File: config.mk
export PLATFORM = asap7
export DESIGN_NAME = traffic_display_scan
export DESIGN_NICKNAME = d
export VERILOG_FILES = /design/src/rtl/traffic_pkg.sv /design/src/rtl/seg7_decode.sv /design/src/rtl/traffic_display_scan.sv
export SDC_FILE = /design/constraint.sdc
export NUM_CORES = 1
export LEC_CHECK = 0
export ABC_AREA = 1
export BUFFER_PORTS_ARGS = -buffer_cell BUFx2_ASAP7_75t_R
export CAP_MARGIN = 15
export CELL_PAD_IN_SITES_DETAIL_PLACEMENT = 1
export CELL_PAD_IN_SITES_GLOBAL_PLACEMENT = 2
export CORE_MARGIN = 1.2
export CORE_UTILIZATION = 43
export CORNER = TC
export DETAILED_ROUTE_END_ITERATION = 10
export PLACE_DENSITY = 0.86
export SYNTH_ARGS = -nofsm -noshare
export SYNTH_HDL_FRONTEND = slang
export SYNTH_SLANG_ARGS = --single-unit
File: constraint.sdc
# times in ps, capacitances in fF
create_clock -name clk -period 810 [get_ports clk]
set_clock_uncertainty 20 [all_clocks]
set_input_delay 162 -clock clk [delete_from_list [all_inputs] [get_ports clk]]
set_output_delay 162 -clock clk [all_outputs]
set_load 10 [all_outputs]
File: src/rtl/traffic_pkg.sv
// Shared constants and types for the traffic display scanner: mode codes,
// slot indices, 7-segment patterns (g..a) and the scan FSM state.
package traffic_pkg;

    localparam logic [1:0] MODE_AUTO   = 2'b00;
    localparam logic [1:0] MODE_POLICE = 2'b01;
    localparam logic [1:0] MODE_TOGGLE = 2'b10;

    localparam logic [1:0] SLOT_A_H = 2'd0;
    localparam logic [1:0] SLOT_A_L = 2'd1;
    localparam logic [1:0] SLOT_B_H = 2'd2;
    localparam logic [1:0] SLOT_B_L = 2'd3;

    localparam logic [6:0] SEG_0     = 7'h3F;
    localparam logic [6:0] SEG_1     = 7'h06;
    localparam logic [6:0] SEG_2     = 7'h5B;
    localparam logic [6:0] SEG_3     = 7'h4F;
    localparam logic [6:0] SEG_4     = 7'h66;
    localparam logic [6:0] SEG_5     = 7'h6D;
    localparam logic [6:0] SEG_6     = 7'h7D;
    localparam logic [6:0] SEG_7     = 7'h07;
    localparam logic [6:0] SEG_8     = 7'h7F;
    localparam logic [6:0] SEG_9     = 7'h6F;
    localparam logic [6:0] SEG_DASH  = 7'h40;
    localparam logic [6:0] SEG_BLANK = 7'h00;

    typedef enum logic [1:0] {
        ST_IDLE = 2'd0,
        ST_SCAN = 2'd1,
        ST_DARK = 2'd2
    } scan_state_t;

    // Observability bundle: FSM state plus the latched mode and blink phase.
    typedef struct packed {
        scan_state_t state;
        logic [1:0]  mode;
        logic        blink_on;
    } scan_dbg_t;

    function automatic logic mode_blinks(input logic [1:0] m);
        return (m == MODE_POLICE) || (m == MODE_TOGGLE);
    endfunction

endpackage

File: src/rtl/seg7_decode.sv
// Combinational BCD nibble to 7-segment (g..a) decoder; 10..15 show a dash.
// Optional: LEADING_ZERO_BLANK_EN blanks a zero in tens-digit positions.
module seg7_decode
    import traffic_pkg::*;
(
    input  logic [3:0] value,
    input  logic       lead_pos,
    output logic [6:0] seg
);

`ifdef LEADING_ZERO_BLANK_EN
    localparam bit BLANK_EN = 1'b1;
`else
    localparam bit BLANK_EN = 1'b0;
`endif

    always_comb begin
        case (value)
            4'd0:    seg = SEG_0;
            4'd1:    seg = SEG_1;
            4'd2:    seg = SEG_2;
            4'd3:    seg = SEG_3;
            4'd4:    seg = SEG_4;
            4'd5:    seg = SEG_5;
            4'd6:    seg = SEG_6;
            4'd7:    seg = SEG_7;
            4'd8:    seg = SEG_8;
            4'd9:    seg = SEG_9;
            default: seg = SEG_DASH;
        endcase
        if (BLANK_EN && lead_pos && (value == 4'd0)) begin
            seg = SEG_BLANK;
        end
    end

endmodule

File: src/rtl/traffic_display_scan.sv
// Latches the controller's timer nibbles once per frame and scans them onto a
// 4-digit common-cathode display, blinking in police/toggle mode.
module traffic_display_scan
    import traffic_pkg::*;
#(
    parameter int SCAN_DIV     = 1000,
    parameter int BLINK_FRAMES = 125
)
(
    input  logic       clk,
    input  logic       rst,
    input  logic [3:0] a_ti_h,
    input  logic [3:0] a_ti_l,
    input  logic [3:0] b_ti_h,
    input  logic [3:0] b_ti_l,
    input  logic       a_l,
    input  logic       b_l,
    input  logic [1:0] mode,
    output logic [7:0] seg,
    output logic [3:0] dig_en,
    output logic       frame_start,
    output scan_dbg_t  dbg
);

    localparam int DIV_W = $clog2(SCAN_DIV);
    localparam int FC_W  = (BLINK_FRAMES > 1) ? $clog2(BLINK_FRAMES) : 1;
    localparam logic [DIV_W-1:0] DIV_LAST = DIV_W'(SCAN_DIV - 1);
    localparam logic [FC_W-1:0]  FC_LAST  = FC_W'(BLINK_FRAMES - 1);

    scan_state_t      state, state_d;
    logic [DIV_W-1:0] div, div_d;
    logic [1:0]       slot, slot_d;
    logic [FC_W-1:0]  frame_cnt, frame_cnt_d;
    logic             blink_on, blink_on_d;
    logic             capture;

    logic [3:0] sh_a_ti_h, sh_a_ti_l, sh_b_ti_h, sh_b_ti_l;
    logic       sh_a_l, sh_b_l;
    logic [1:0] sh_mode;

    logic [3:0] nibble;
    logic       dp;
    logic       lead_pos;
    logic [6:0] dec_seg;
    logic [7:0] seg_d;
    logic [3:0] dig_en_d;
    logic       frame_start_d;

    always_comb begin
        state_d     = state;
        div_d       = (div == DIV_LAST) ? '0 : div + 1'b1;
        slot_d      = slot;
        frame_cnt_d = frame_cnt;
        blink_on_d  = blink_on;
        capture     = 1'b0;

        if (div == DIV_LAST) begin
            if (state == ST_IDLE) begin
                capture = 1'b1;
            end else begin
                slot_d  = slot + 2'd1;
                capture = (slot == SLOT_B_L);
            end
        end

        // The mode being latched on this edge already governs the new frame.
        if (capture) begin
            if (mode_blinks(mode)) begin
                if (frame_cnt == FC_LAST) begin
                    frame_cnt_d = '0;
                    blink_on_d  = ~blink_on;
                end else begin
                    frame_cnt_d = frame_cnt + 1'b1;
                end
            end else begin
                frame_cnt_d = '0;
                blink_on_d  = 1'b1;
            end
        end

        case (state)
            ST_IDLE: if (capture) state_d = ST_SCAN;
            ST_SCAN: if (capture && !blink_on_d) state_d = ST_DARK;
            ST_DARK: if (capture && blink_on_d) state_d = ST_SCAN;
            default: state_d = ST_IDLE;
        endcase

        dig_en_d      = ((state_d == ST_SCAN) && (div_d != '0)) ? (4'b0001 << slot_d) : 4'b0000;
        frame_start_d = (state_d != ST_IDLE) && (div_d == '0) && (slot_d == SLOT_A_H);
        seg_d         = (state == ST_IDLE) ? 8'h00 : {dp, dec_seg};
    end

    always_comb begin
        nibble = sh_a_ti_h;
        dp     = 1'b0;
        case (slot)
            SLOT_A_H: nibble = sh_a_ti_h;
            SLOT_A_L: begin nibble = sh_a_ti_l; dp = sh_a_l; end
            SLOT_B_H: nibble = sh_b_ti_h;
            default:  begin nibble = sh_b_ti_l; dp = sh_b_l; end
        endcase
    end

    assign lead_pos = (slot == SLOT_A_H) || (slot == SLOT_B_H);

    seg7_decode u_decode (
        .value    (nibble),
        .lead_pos (lead_pos),
        .seg      (dec_seg)
    );

    always_ff @(posedge clk or negedge rst) begin
        if (!rst) begin
            state     <= ST_IDLE;
            div       <= '0;
            slot      <= SLOT_A_H;
            frame_cnt <= '0;
            blink_on  <= 1'b1;
        end else begin
            state     <= state_d;
            div       <= div_d;
            slot      <= slot_d;
            frame_cnt <= frame_cnt_d;
            blink_on  <= blink_on_d;
        end
    end

    always_ff @(posedge clk or negedge rst) begin
        if (!rst) begin
            sh_a_ti_h <= '0;
            sh_a_ti_l <= '0;
            sh_b_ti_h <= '0;
            sh_b_ti_l <= '0;
            sh_a_l    <= 1'b0;
            sh_b_l    <= 1'b0;
            sh_mode   <= MODE_AUTO;
        end else if (capture) begin
            sh_a_ti_h <= a_ti_h;
            sh_a_ti_l <= a_ti_l;
            sh_b_ti_h <= b_ti_h;
            sh_b_ti_l <= b_ti_l;
            sh_a_l    <= a_l;
            sh_b_l    <= b_l;
            sh_mode   <= mode;
        end
    end

    always_ff @(posedge clk or negedge rst) begin
        if (!rst) begin
            seg         <= 8'h00;
            dig_en      <= 4'b0000;
            frame_start <= 1'b0;
        end else begin
            seg         <= seg_d;
            dig_en      <= dig_en_d;
            frame_start <= frame_start_d;
        end
    end

    assign dbg = {state, sh_mode, blink_on};

endmodule
==> results of run 1 <==
[routing by layer]
metal,share of wire [%],GRT usage (%),vias up
M1,-,-,1086
M2,41,13.6,1476
M3,49,12.2,92
M4,7.0,2.11,22
M5,2.8,1.53,0
M6,0,0,0
M7,0,0,-
[worst max path at each step]
stage | from | endpoint | slack (ps) | depth (start not counted)
floorplan | mode[1] | frame_cnt[5] | 471 | 8
global placement | slot[1] | frame_start | 401 | 7
detailed placement | slot[1] | frame_start | 389 | 7
CTS | slot[1] | dig_en[1] | 385 | 7
global route | slot[1] | frame_cnt[5] | 359 | 8
finish | slot[1] | frame_cnt[5] | 376 | 8
[worst max-delay path: cells and delay by family (launching register included)]
kind                   cells  cell delay [ps]
AO/OA/AOI/OAI              2               47
flip-flops                 1              114
buffers and inverters      3              101
AND/OR/NAND/NOR            3              117
[registers in the layout, summed over array words and instances, names as in the netlist]
signal	flops
sh_mode	2
sh_a_ti_h	4
blink_on	1
sh_b_ti_h	4
seg	8
sh_b_ti_l	4
sh_a_ti_l	4
slot	2
frame_start	1
state	2
frame_cnt	7
div	10
sh_b_l	1
dig_en	4
sh_a_l	1
[area by class of cell]
type | count | area (um^2) | area share (%)
multi-input cells | 190 | 19.4 | 37.9
repair buffers | 41 | 3.02 | 5.91
flip-flops and latches | 55 | 20.8 | 40.8
clock buffers | 8 | 0.787 | 1.54
inverters | 55 | 2.55 | 4.99
well taps | 72 | 2.10 | 4.11
tie cells | 55 | 2.41 | 4.71
[power groups by stage]
stage,Sequential (mW),Clock [mW],Combinational [mW]
global route,0.0449,0.0429,0.00696
floorplan,0.0468,0,0.00283
global placement,0.0468,0,0.00641
detailed placement,0.0468,0,0.00643
CTS,0.0449,0.0409,0.00644
finish,0.0449,0.0398,0.00645
[placed cells by master (no fill, tap or decap), drive strengths merged, types with 2 or more instances in the layout]
cell type / count
INV: 55
OR3: 3
DFFASRHQN: 55
OR2: 2
AND2: 18
BUF: 49
NOR2: 49
XOR2: 6
OAI21: 11
AND3: 9
NOR3: 5
NAND2: 27
NAND3: 5
OA21: 8
TIEHI: 55
AO21: 30
AOI21: 13
[kinds of logic after synthesis]
group | after synthesis | synth area share, %
simple gates | 119 | 26.7
buf+inv | 63 | 8.12
compound gates | 65 | 15.3
other cells | 1 | 0.0998
xor+xnor | 6 | 2.20
flops | 55 | 47.6
[stage by stage]
step           instances  hold slack, ps  util, %  power, mW
5_1_grt              476            38.7     52.3     0.0948
4_1_cts              476            37.5     52.3     0.0922
2_1_floorplan        363            34.9        -     0.0496
6_report             476            37.3     52.3     0.0911
3_3_place_gp         468            36.1     51.5     0.0532
3_5_place_dp         468            37.1     51.5     0.0532
==> results_dict.tcl, run 1 <==
set metrics [dict create \
    outcome "finished clean" \
    critPathArrivalTime_ps 457 \
    diodes 0 \
    clock.fmax_ghz 2.30 \
    syn_to_final_growth_pct 16.6 \
    worstReg2RegStart "slot[1]" \
    period_needed_ps 434 \
    clk_path_buf_depth 2 \
    num_rows 36 \
    synth_top_cell_area_share_pct 47.6 \
    final_nets 425 \
    rsz0062_at_grt "no" \
    fp.dieH_um 12.5 \
    cp_slowest_cell "DFFASRHQNx1" \
    synth_common_cells "DFFASRHQNx1 (55), INVx1 (49), NOR2x1 (44)" \
    wl_per_cell_um 1.51 \
    wl_m2_um 295 \
    p_clk_share_pct 43.6 \
    worst_slew_pin_slew_ps 173 \
    htree_levels 2 \
    intPower_uw 62.6 \
    num_vias 2676 \
    path_clk_slew_ps 47 \
    io_pins 40 \
    core_region_area_um2 97.6 \
    hp-class "reg -> reg" \
    wl_m4_um 50 \
    die_area_um2 156 \
    ff2ff_setup_slack_ps 376 \
    yosysMostFrequentCell "DFFASRHQNx1" \
    min_to "div[0]" \
    critical_path.max_stage_delay_ps 114 \
    root_buffer "BUFx2" \
    fin_area_um2 51.1 \
    ys_warn_count 1 \
    p_leak_nw 38.7 \
    drive_gt1_share_pct 24.3 \
    cts_buffers 5 \
    max_cap_violations 0 \
    grt_pass1_wl_mm 1.23 \
    start_kind "flip-flop" \
    relSlewSlack_pct 45.8 \
    die-width_um 12.5 \
    pwr-share-comb_pct 7.1 \
    cts_tree "built" \
    hp-start "div[0]" \
    port-buffer-count 39 \
    synthArstFlopShare_pct 100 \
    clkLatencyLatePin_ps 58 \
    grt_pass1_vias 2701 \
    report.final.hold_viol_count 0 \
    p_per_area_nw_per_um2 1780 \
    grt.total_usage_pct 6.04 \
    drc 0 \
    rr_worst_depth 8 \
    worstPathRequired_ps 833 \
    synth_seq_area_share_pct 47.6 \
    grt_max_degree 56 \
    drt_iter0_drc 62 \
    final_max_slew_viol_count 0 \
    ys.flop_type "DFFASRHQNx1" \
    fin_crit_sh_pct 53.6 \
    worst-setup-path-type "reg -> reg" \
    worstPathCellList "NOR2x2 > INVx5 > AOI211x1 > BUFx3 > NAND2x1 > INVx1 > AO21x1 > NOR2x1" \
    switchingPower_uw 28.5 \
    viasPerCell 5.62 \
    first_pass_iters 2 \
    fin_tns_setup_ps 0 \
    syn-cell-area_um2 43.8 \
    grt_overflow 0 \
    initial_core_util_pct 44.9 \
    r2r-end "frame_cnt[5]" \
    cts.sinks 55 \
    dpl.hpwl_um 566 \
    ys_seq_elements 55 \
    synth_area_leaders "DFFASRHQNx1 (48%), NOR2x1 (8.8%), AO21x1 (5.8%), NAND2x1 (5.2%), INVx1 (4.9%)" \
    avgSynthCellArea_um2 0.142 \
    cts_hold_buf 0 \
    wl_um 718 \
    seq_power_share_pct 49.3 \
    end_kind "flip-flop" \
    min_path_cells 0 \
    wl_m3_um 351 \
    syn_inst 309 \
    ys_types 32 \
    cts-resized-gates 0 \
    dp_slack_ps 389 \
    cts_setup_buffers 0 \
    finalWorstSetupSlack_ps 376 \
    fillers 711 \
    critPathMaxFanout 48 \
    placed_area_um2 50.3 \
    setup_viol 0 \
    gp_congestion 0.545 \
    yosys.area.top_type "DFFASRHQNx1" \
    swShare_pct 31.3 \
    detail-route-antenna-nets 0 \
    vdd_ir_drop_max_mv 0.757 \
]
(Power assumes the default switching activity.)
==> inputs of run 2 (changes only) <==
--- a/config.mk
+++ b/config.mk
@@ -11,10 +11,10 @@
 export CELL_PAD_IN_SITES_DETAIL_PLACEMENT = 1
 export CELL_PAD_IN_SITES_GLOBAL_PLACEMENT = 2
 export CORE_MARGIN = 1.2
-export CORE_UTILIZATION = 43
+export CORE_UTILIZATION = 40
 export CORNER = TC
 export DETAILED_ROUTE_END_ITERATION = 10
-export PLACE_DENSITY = 0.86
+export PLACE_DENSITY = 0.81
 export SYNTH_ARGS = -nofsm -noshare
 export SYNTH_HDL_FRONTEND = slang
 export SYNTH_SLANG_ARGS = --single-unit
==> constraint.sdc (replaced) <==
# times in ps, capacitances in fF
create_clock -name clk -period 420 [get_ports clk]
set_clock_uncertainty 20 [all_clocks]
set_input_delay 84 -clock clk [delete_from_list [all_inputs] [get_ports clk]]
set_output_delay 84 -clock clk [all_outputs]
set_load 10 [all_outputs]
==> results_dict.tcl, run 2 (same netlist as run 1, synthesis figures left out) <==
set metrics [dict create \
    initial_core_util_pct 41.0 \
    grt_pass1_vias 2747 \
    worstPathRequired_ps 446 \
    first_pass_iters 3 \
    ff2ff_setup_slack_ps 55 \
    wl_m4_um 50 \
    relSlewSlack_pct 59.4 \
    route.top_layer_used "M5" \
    critical_path.max_stage_delay_ps 97 \
    end_kind "flip-flop" \
    cts_tree "built" \
    outcome "finished clean" \
    fp.dieH_um 12.9 \
    final_nets 427 \
    critPathArrivalTime_ps 392 \
    cts-resized-gates 0 \
    reg_top3 "div x10, seg x8, frame_cnt x7" \
    grt_pass1_wl_mm 1.28 \
    fin_crit_sh_pct 87.0 \
    cts_buffers 5 \
    start_kind "flip-flop" \
    path_clk_slew_ps 53 \
    hp-class "in -> async" \
    grt_max_degree 40 \
    diodes 0 \
    syn_to_final_growth_pct 17.4 \
    rsz0062_at_grt "no" \
    wl_m3_um 355 \
    wl_per_cell_um 1.53 \
    htree_levels 2 \
    core_region_area_um2 107 \
    port-buffer-count 39 \
    fin_tns_setup_ps 0 \
    clock.fmax_ghz 2.74 \
    cts_setup_buffers 0 \
    final_cell_mix "DFFASRHQNx1 (55), TIEHIx1 (55), INVx1 (49), NOR2x1 (44), BUFx2 (44)" \
    fillers 745 \
    drive_gt1_share_pct 24.6 \
    p_per_area_nw_per_um2 3390 \
    period_needed_ps 365 \
    clkLatencyLatePin_ps 63 \
    whs_ps 10.4 \
    num_vias 2684 \
    cts_hold_buf 0 \
    largest_register_ffs 10 \
    grt_overflow 0 \
    r2r-end "frame_cnt[5]" \
    root_buffer "BUFx2" \
    wl_um 739 \
    viasPerCell 5.57 \
    die_area_um2 166 \
    drt_iter0_drc 68 \
    cp_slowest_cell "DFFASRHQNx1" \
    fin_total_pwr_uw 174 \
    worst_slew_pin_slew_ps 130 \
    num_rows 38 \
    vdd_ir_drop_max_mv 1.56 \
    rr_worst_depth 8 \
    dpl.hpwl_um 600 \
    detail-route-antenna-nets 0 \
    final_max_slew_viol_count 0 \
    max_cap_violations 0 \
    drc 0 \
    critPathMaxFanout 39 \
    die-width_um 12.9 \
    grt.total_usage_pct 5.89 \
    report.final.hold_viol_count 0 \
    setup_viol 0 \
    worstPathCellList "NOR2x2 > INVx5 > AOI211x1 > BUFx6f > NAND2x2 > INVx1 > AO21x1 > NOR2x1" \
    p_leak_nw 39.3 \
    gp_congestion 0.552 \
    clk_path_buf_depth 2 \
    io_pins 40 \
    worst-setup-path-type "reg -> reg" \
    cts.sinks 55 \
    worstReg2RegStart "slot[0]" \
    wl_m2_um 306 \
    top_register "div" \
]
[run 2: how the worst max path moves through the flow]
stage | start | endpoint | slack (ps) | depth (start not counted)
2_1_floorplan | slot[1] | seg[0] | 124 | 10
3_3_place_gp | slot[0] | frame_cnt[5] | 71 | 8
3_5_place_dp | slot[0] | frame_cnt[5] | 65 | 8
4_1_cts | slot[0] | frame_cnt[5] | 55 | 8
5_1_grt | slot[0] | frame_cnt[5] | 35 | 8
6_report | slot[0] | frame_cnt[5] | 55 | 8
[run 2: stage by stage]
step           util (%)  instance area [um^2]  worst slack (ps)  cells
2_1_floorplan         -                  46.2               124    363
3_3_place_gp       47.4                  50.7              71.4    474
3_5_place_dp       47.4                  50.7              65.2    474
4_1_cts            48.1                  51.5              55.4    482
5_1_grt            48.1                  51.5              35.1    482
6_report           48.1                  51.5              54.6    482
[run 2: final cells by class]
cell class	instances	area, um^2	share of cell area [%]
clock inverter	2	0.175	0.340
multi-input combinational	190	19.4	37.7
inverter	55	2.55	4.96
sequential	55	20.8	40.5
tie	55	2.41	4.68
timing repair buffer	43	3.31	6.43
clock buffer	6	0.569	1.11
tap	76	2.22	4.31
[run 2: where the power goes]
| part | switching [mW] | internal (mW) |
|---|---|---|
| combinational | 0.00878 | 0.00375 |
| clock | 0.0507 | 0.0246 |
| sequential | 0 | 0.0866 |
| total | 0.0595 | 0.115 |
[run 2: worst max-delay path: cells and delay by family, from the launching register on]
kind	cells	cell delay, ps
AO/OA/AOI/OAI	2	66
buffers and inverters	3	80
flip-flops	1	97
AND/OR/NAND/NOR	3	80
[run 2: metal layers]
metal,up-vias,track usage [%]
M5,0,1.88
M1,1090,-
M4,27,2.05
M7,-,0
M2,1477,13.5
M3,90,11.5
M6,0,0
==> inputs of run 3 (changes only) <==
--- a/config.mk
+++ b/config.mk
@@ -5,7 +5,7 @@
 export SDC_FILE = /design/constraint.sdc
 export NUM_CORES = 1
 export LEC_CHECK = 0
-export ABC_AREA = 1
+export ABC_AREA = 0
 export BUFFER_PORTS_ARGS = -buffer_cell BUFx2_ASAP7_75t_R
 export CAP_MARGIN = 15
 export CELL_PAD_IN_SITES_DETAIL_PLACEMENT = 1
@@ -14,7 +14,7 @@
 export CORE_UTILIZATION = 40
 export CORNER = TC
 export DETAILED_ROUTE_END_ITERATION = 10
-export PLACE_DENSITY = 0.81
+export PLACE_DENSITY = 0.8
 export SYNTH_ARGS = -nofsm -noshare
 export SYNTH_HDL_FRONTEND = slang
 export SYNTH_SLANG_ARGS = --single-unit
==> results_dict.tcl, run 3 <==
set metrics [dict create \
    yosys.area.top_type "DFFASRHQNx1" \
    detail-route-antenna-nets 0 \
    fp.dieH_um 12.9 \
    ys_warn_count 1 \
    syn-cell-area_um2 43.7 \
    outcome "finished clean" \
    num_vias 2834 \
    synth_seq_area_share_pct 47.7 \
    final_max_slew_viol_count 0 \
    grt_max_degree 32 \
    first_pass_iters 4 \
    grt_overflow 0 \
    clkLatencyLatePin_ps 63 \
    final_cell_mix "DFFASRHQNx1 (55), TIEHIx1 (55), BUFx2 (44), AO21x1 (30), INVx1 (29)" \
    cts.sinks 55 \
    report.final.hold_viol_count 0 \
    vdd_ir_drop_max_mv 1.28 \
    rsz0062_at_grt "no" \
    root_buffer "BUFx2" \
    synth_top_cell_area_share_pct 47.7 \
    wl_m4_um 45 \
    wl_um 786 \
    path_clk_slew_ps 54 \
    fin_total_pwr_uw 172 \
    setup_viol 0 \
    largest_register_ffs 10 \
    core_region_area_um2 106 \
    synth_common_cells "DFFASRHQNx1 (55), AO21x1 (30), INVx1 (29)" \
    diodes 0 \
    worstPathBufferInverterCount 0 \
    avgSynthCellArea_um2 0.150 \
    hp-class "in -> reg" \
    final_nets 406 \
    port-buffer-count 39 \
    end_kind "flip-flop" \
    fin_util_pct 48.1 \
    reg_top3 "div x10, seg x8, frame_cnt x7" \
    ys_seq_elements 55 \
    dpl.hpwl_um 601 \
    crit_family "simple AND/OR/NAND/NOR gates" \
    die-width_um 12.9 \
    initial_core_util_pct 41.1 \
    cts_buffers 5 \
    worst-setup-path-type "reg -> reg" \
    relSlewSlack_pct 63.2 \
    period_needed_ps 349 \
    ys.flop_type "DFFASRHQNx1" \
    drt_iter0_drc 43 \
    cts_tree "built" \
    die_area_um2 165 \
    worstPathCellList "OR3x1 > OR4x1 > OR5x1 > XOR2x2 > AND2x2" \
    max_cap_violations 0 \
    gp_congestion 0.548 \
    wl_m2_um 352 \
    fillers 693 \
    start_kind "flip-flop" \
    worstPathRequired_ps 451 \
    cts_hold_buf 0 \
    worst_slew_pin_slew_ps 118 \
    synth_area_leaders "DFFASRHQNx1 (48%), AO21x1 (6.0%), AND2x2 (4.2%), NAND2x1 (4.0%), NOR2x1 (3.6%)" \
    drive_gt1_share_pct 31.4 \
    clock.fmax_ghz 2.86 \
    fin_crit_sh_pct 83.1 \
    grt_pass1_wl_mm 1.30 \
    syn_inst 291 \
    io_pins 40 \
    ys_types 31 \
    wl_per_cell_um 1.70 \
    wl_m3_um 364 \
    cts_setup_buffers 0 \
    viasPerCell 6.15 \
    clk_path_buf_depth 2 \
    critPathMaxFanout 7 \
    drc 0 \
    grt_pass1_vias 2631 \
    cts-resized-gates 0 \
    cp_slowest_cell "DFFASRHQNx1" \
    num_rows 38 \
    critical_path.max_stage_delay_ps 86 \
    synthArstFlopShare_pct 100 \
    syn_to_final_growth_pct 17.2 \
    critPathArrivalTime_ps 380 \
    p_leak_nw 41.1 \
    top_register "div" \
    yosysMostFrequentCell "DFFASRHQNx1" \
    p_per_area_nw_per_um2 3360 \
    htree_levels 2 \
    fin_tns_setup_ps 0 \
    grt.total_usage_pct 6.02 \
]
-- run 3: cell types whose count changed after synthesis, sizes merged, moves of 6 or more --
cell    delta
AOI211     +6
OAI21      -7
INV       -25
OR4        +6
NOR2      -31
AO211      +6
NAND2      -7
OA211      +8
-- run 3: power breakdown --
part | switching (mW) | internal (mW) | leakage (nW)
logic | 0.00825 | 0.00332 | 31.9
registers | 0.000179 | 0.0936 | 8.57
clock network | 0.0512 | 0.0156 | 0.597
total | 0.0597 | 0.112 | 41.1
-- run 3: metrics by stage --
step / cells / worst slack, ps / hold slack (ps) / instance area [um^2]
3_3_place_gp: 453 / 79.8 / 37.0 / 50.6
3_5_place_dp: 453 / 75.2 / 38.5 / 50.6
6_report: 461 / 70.9 / 10.2 / 51.2
4_1_cts: 461 / 69.3 / 8.02 / 51.2
5_1_grt: 461 / 58.2 / 4.12 / 51.2
2_1_floorplan: 345 / 95.6 / 35.5 / 46.1
-- run 3: final timing paths --
path | from | endpoint | slack, ps | depth (start not counted)
min in group asynchronous | rst | seg[1] | 11 | 1
hold / removal | a_l | sh_a_l | 10 | 2
max in group asynchronous | rst | frame_cnt[2] | 280 | 2
setup / recovery | div[0] | frame_cnt[3] | 71 | 5
setup reg to reg | div[0] | frame_cnt[3] | 71 | 5
hold reg to reg | div[9] | div[9] | 39 | 1
-- run 3: kinds of logic (layout without fill, tap and decap cells) --
group | count (synthesis) | count (layout) | synth area share (%)
simple gates | 104 | 104 | 21.8
compound gates | 79 | 79 | 21.5
flops | 55 | 55 | 47.7
buf+inv | 43 | 83 | 5.54
xor+xnor | 9 | 9 | 3.30
other cells | 1 | 55 | 0.100
-- run 3: layer usage --
metal  vias to the layer above  part of all wire, %  track usage (%)
M7                           -                    0                0
M6                           0                    0                0
M4                          21                  5.7             1.88
M5                           0                  2.9             1.86
M1                        1125                    -                -
M2                        1604                   45             14.8
M3                          84                   46             11.1
-- run 3: cell type report --
class                           count  area, um^2  area share [%]
Multi-Input combinational cell    192        20.4            39.8
Inverter                           30        1.33            2.59
Tap cell                           76        2.22            4.33
Timing Repair Buffer               45        3.43            6.69
Sequential cell                    55        20.8            40.7
Tie cell                           55        2.41            4.70
Clock inverter                      3       0.233           0.456
Clock buffer                        5       0.365           0.712
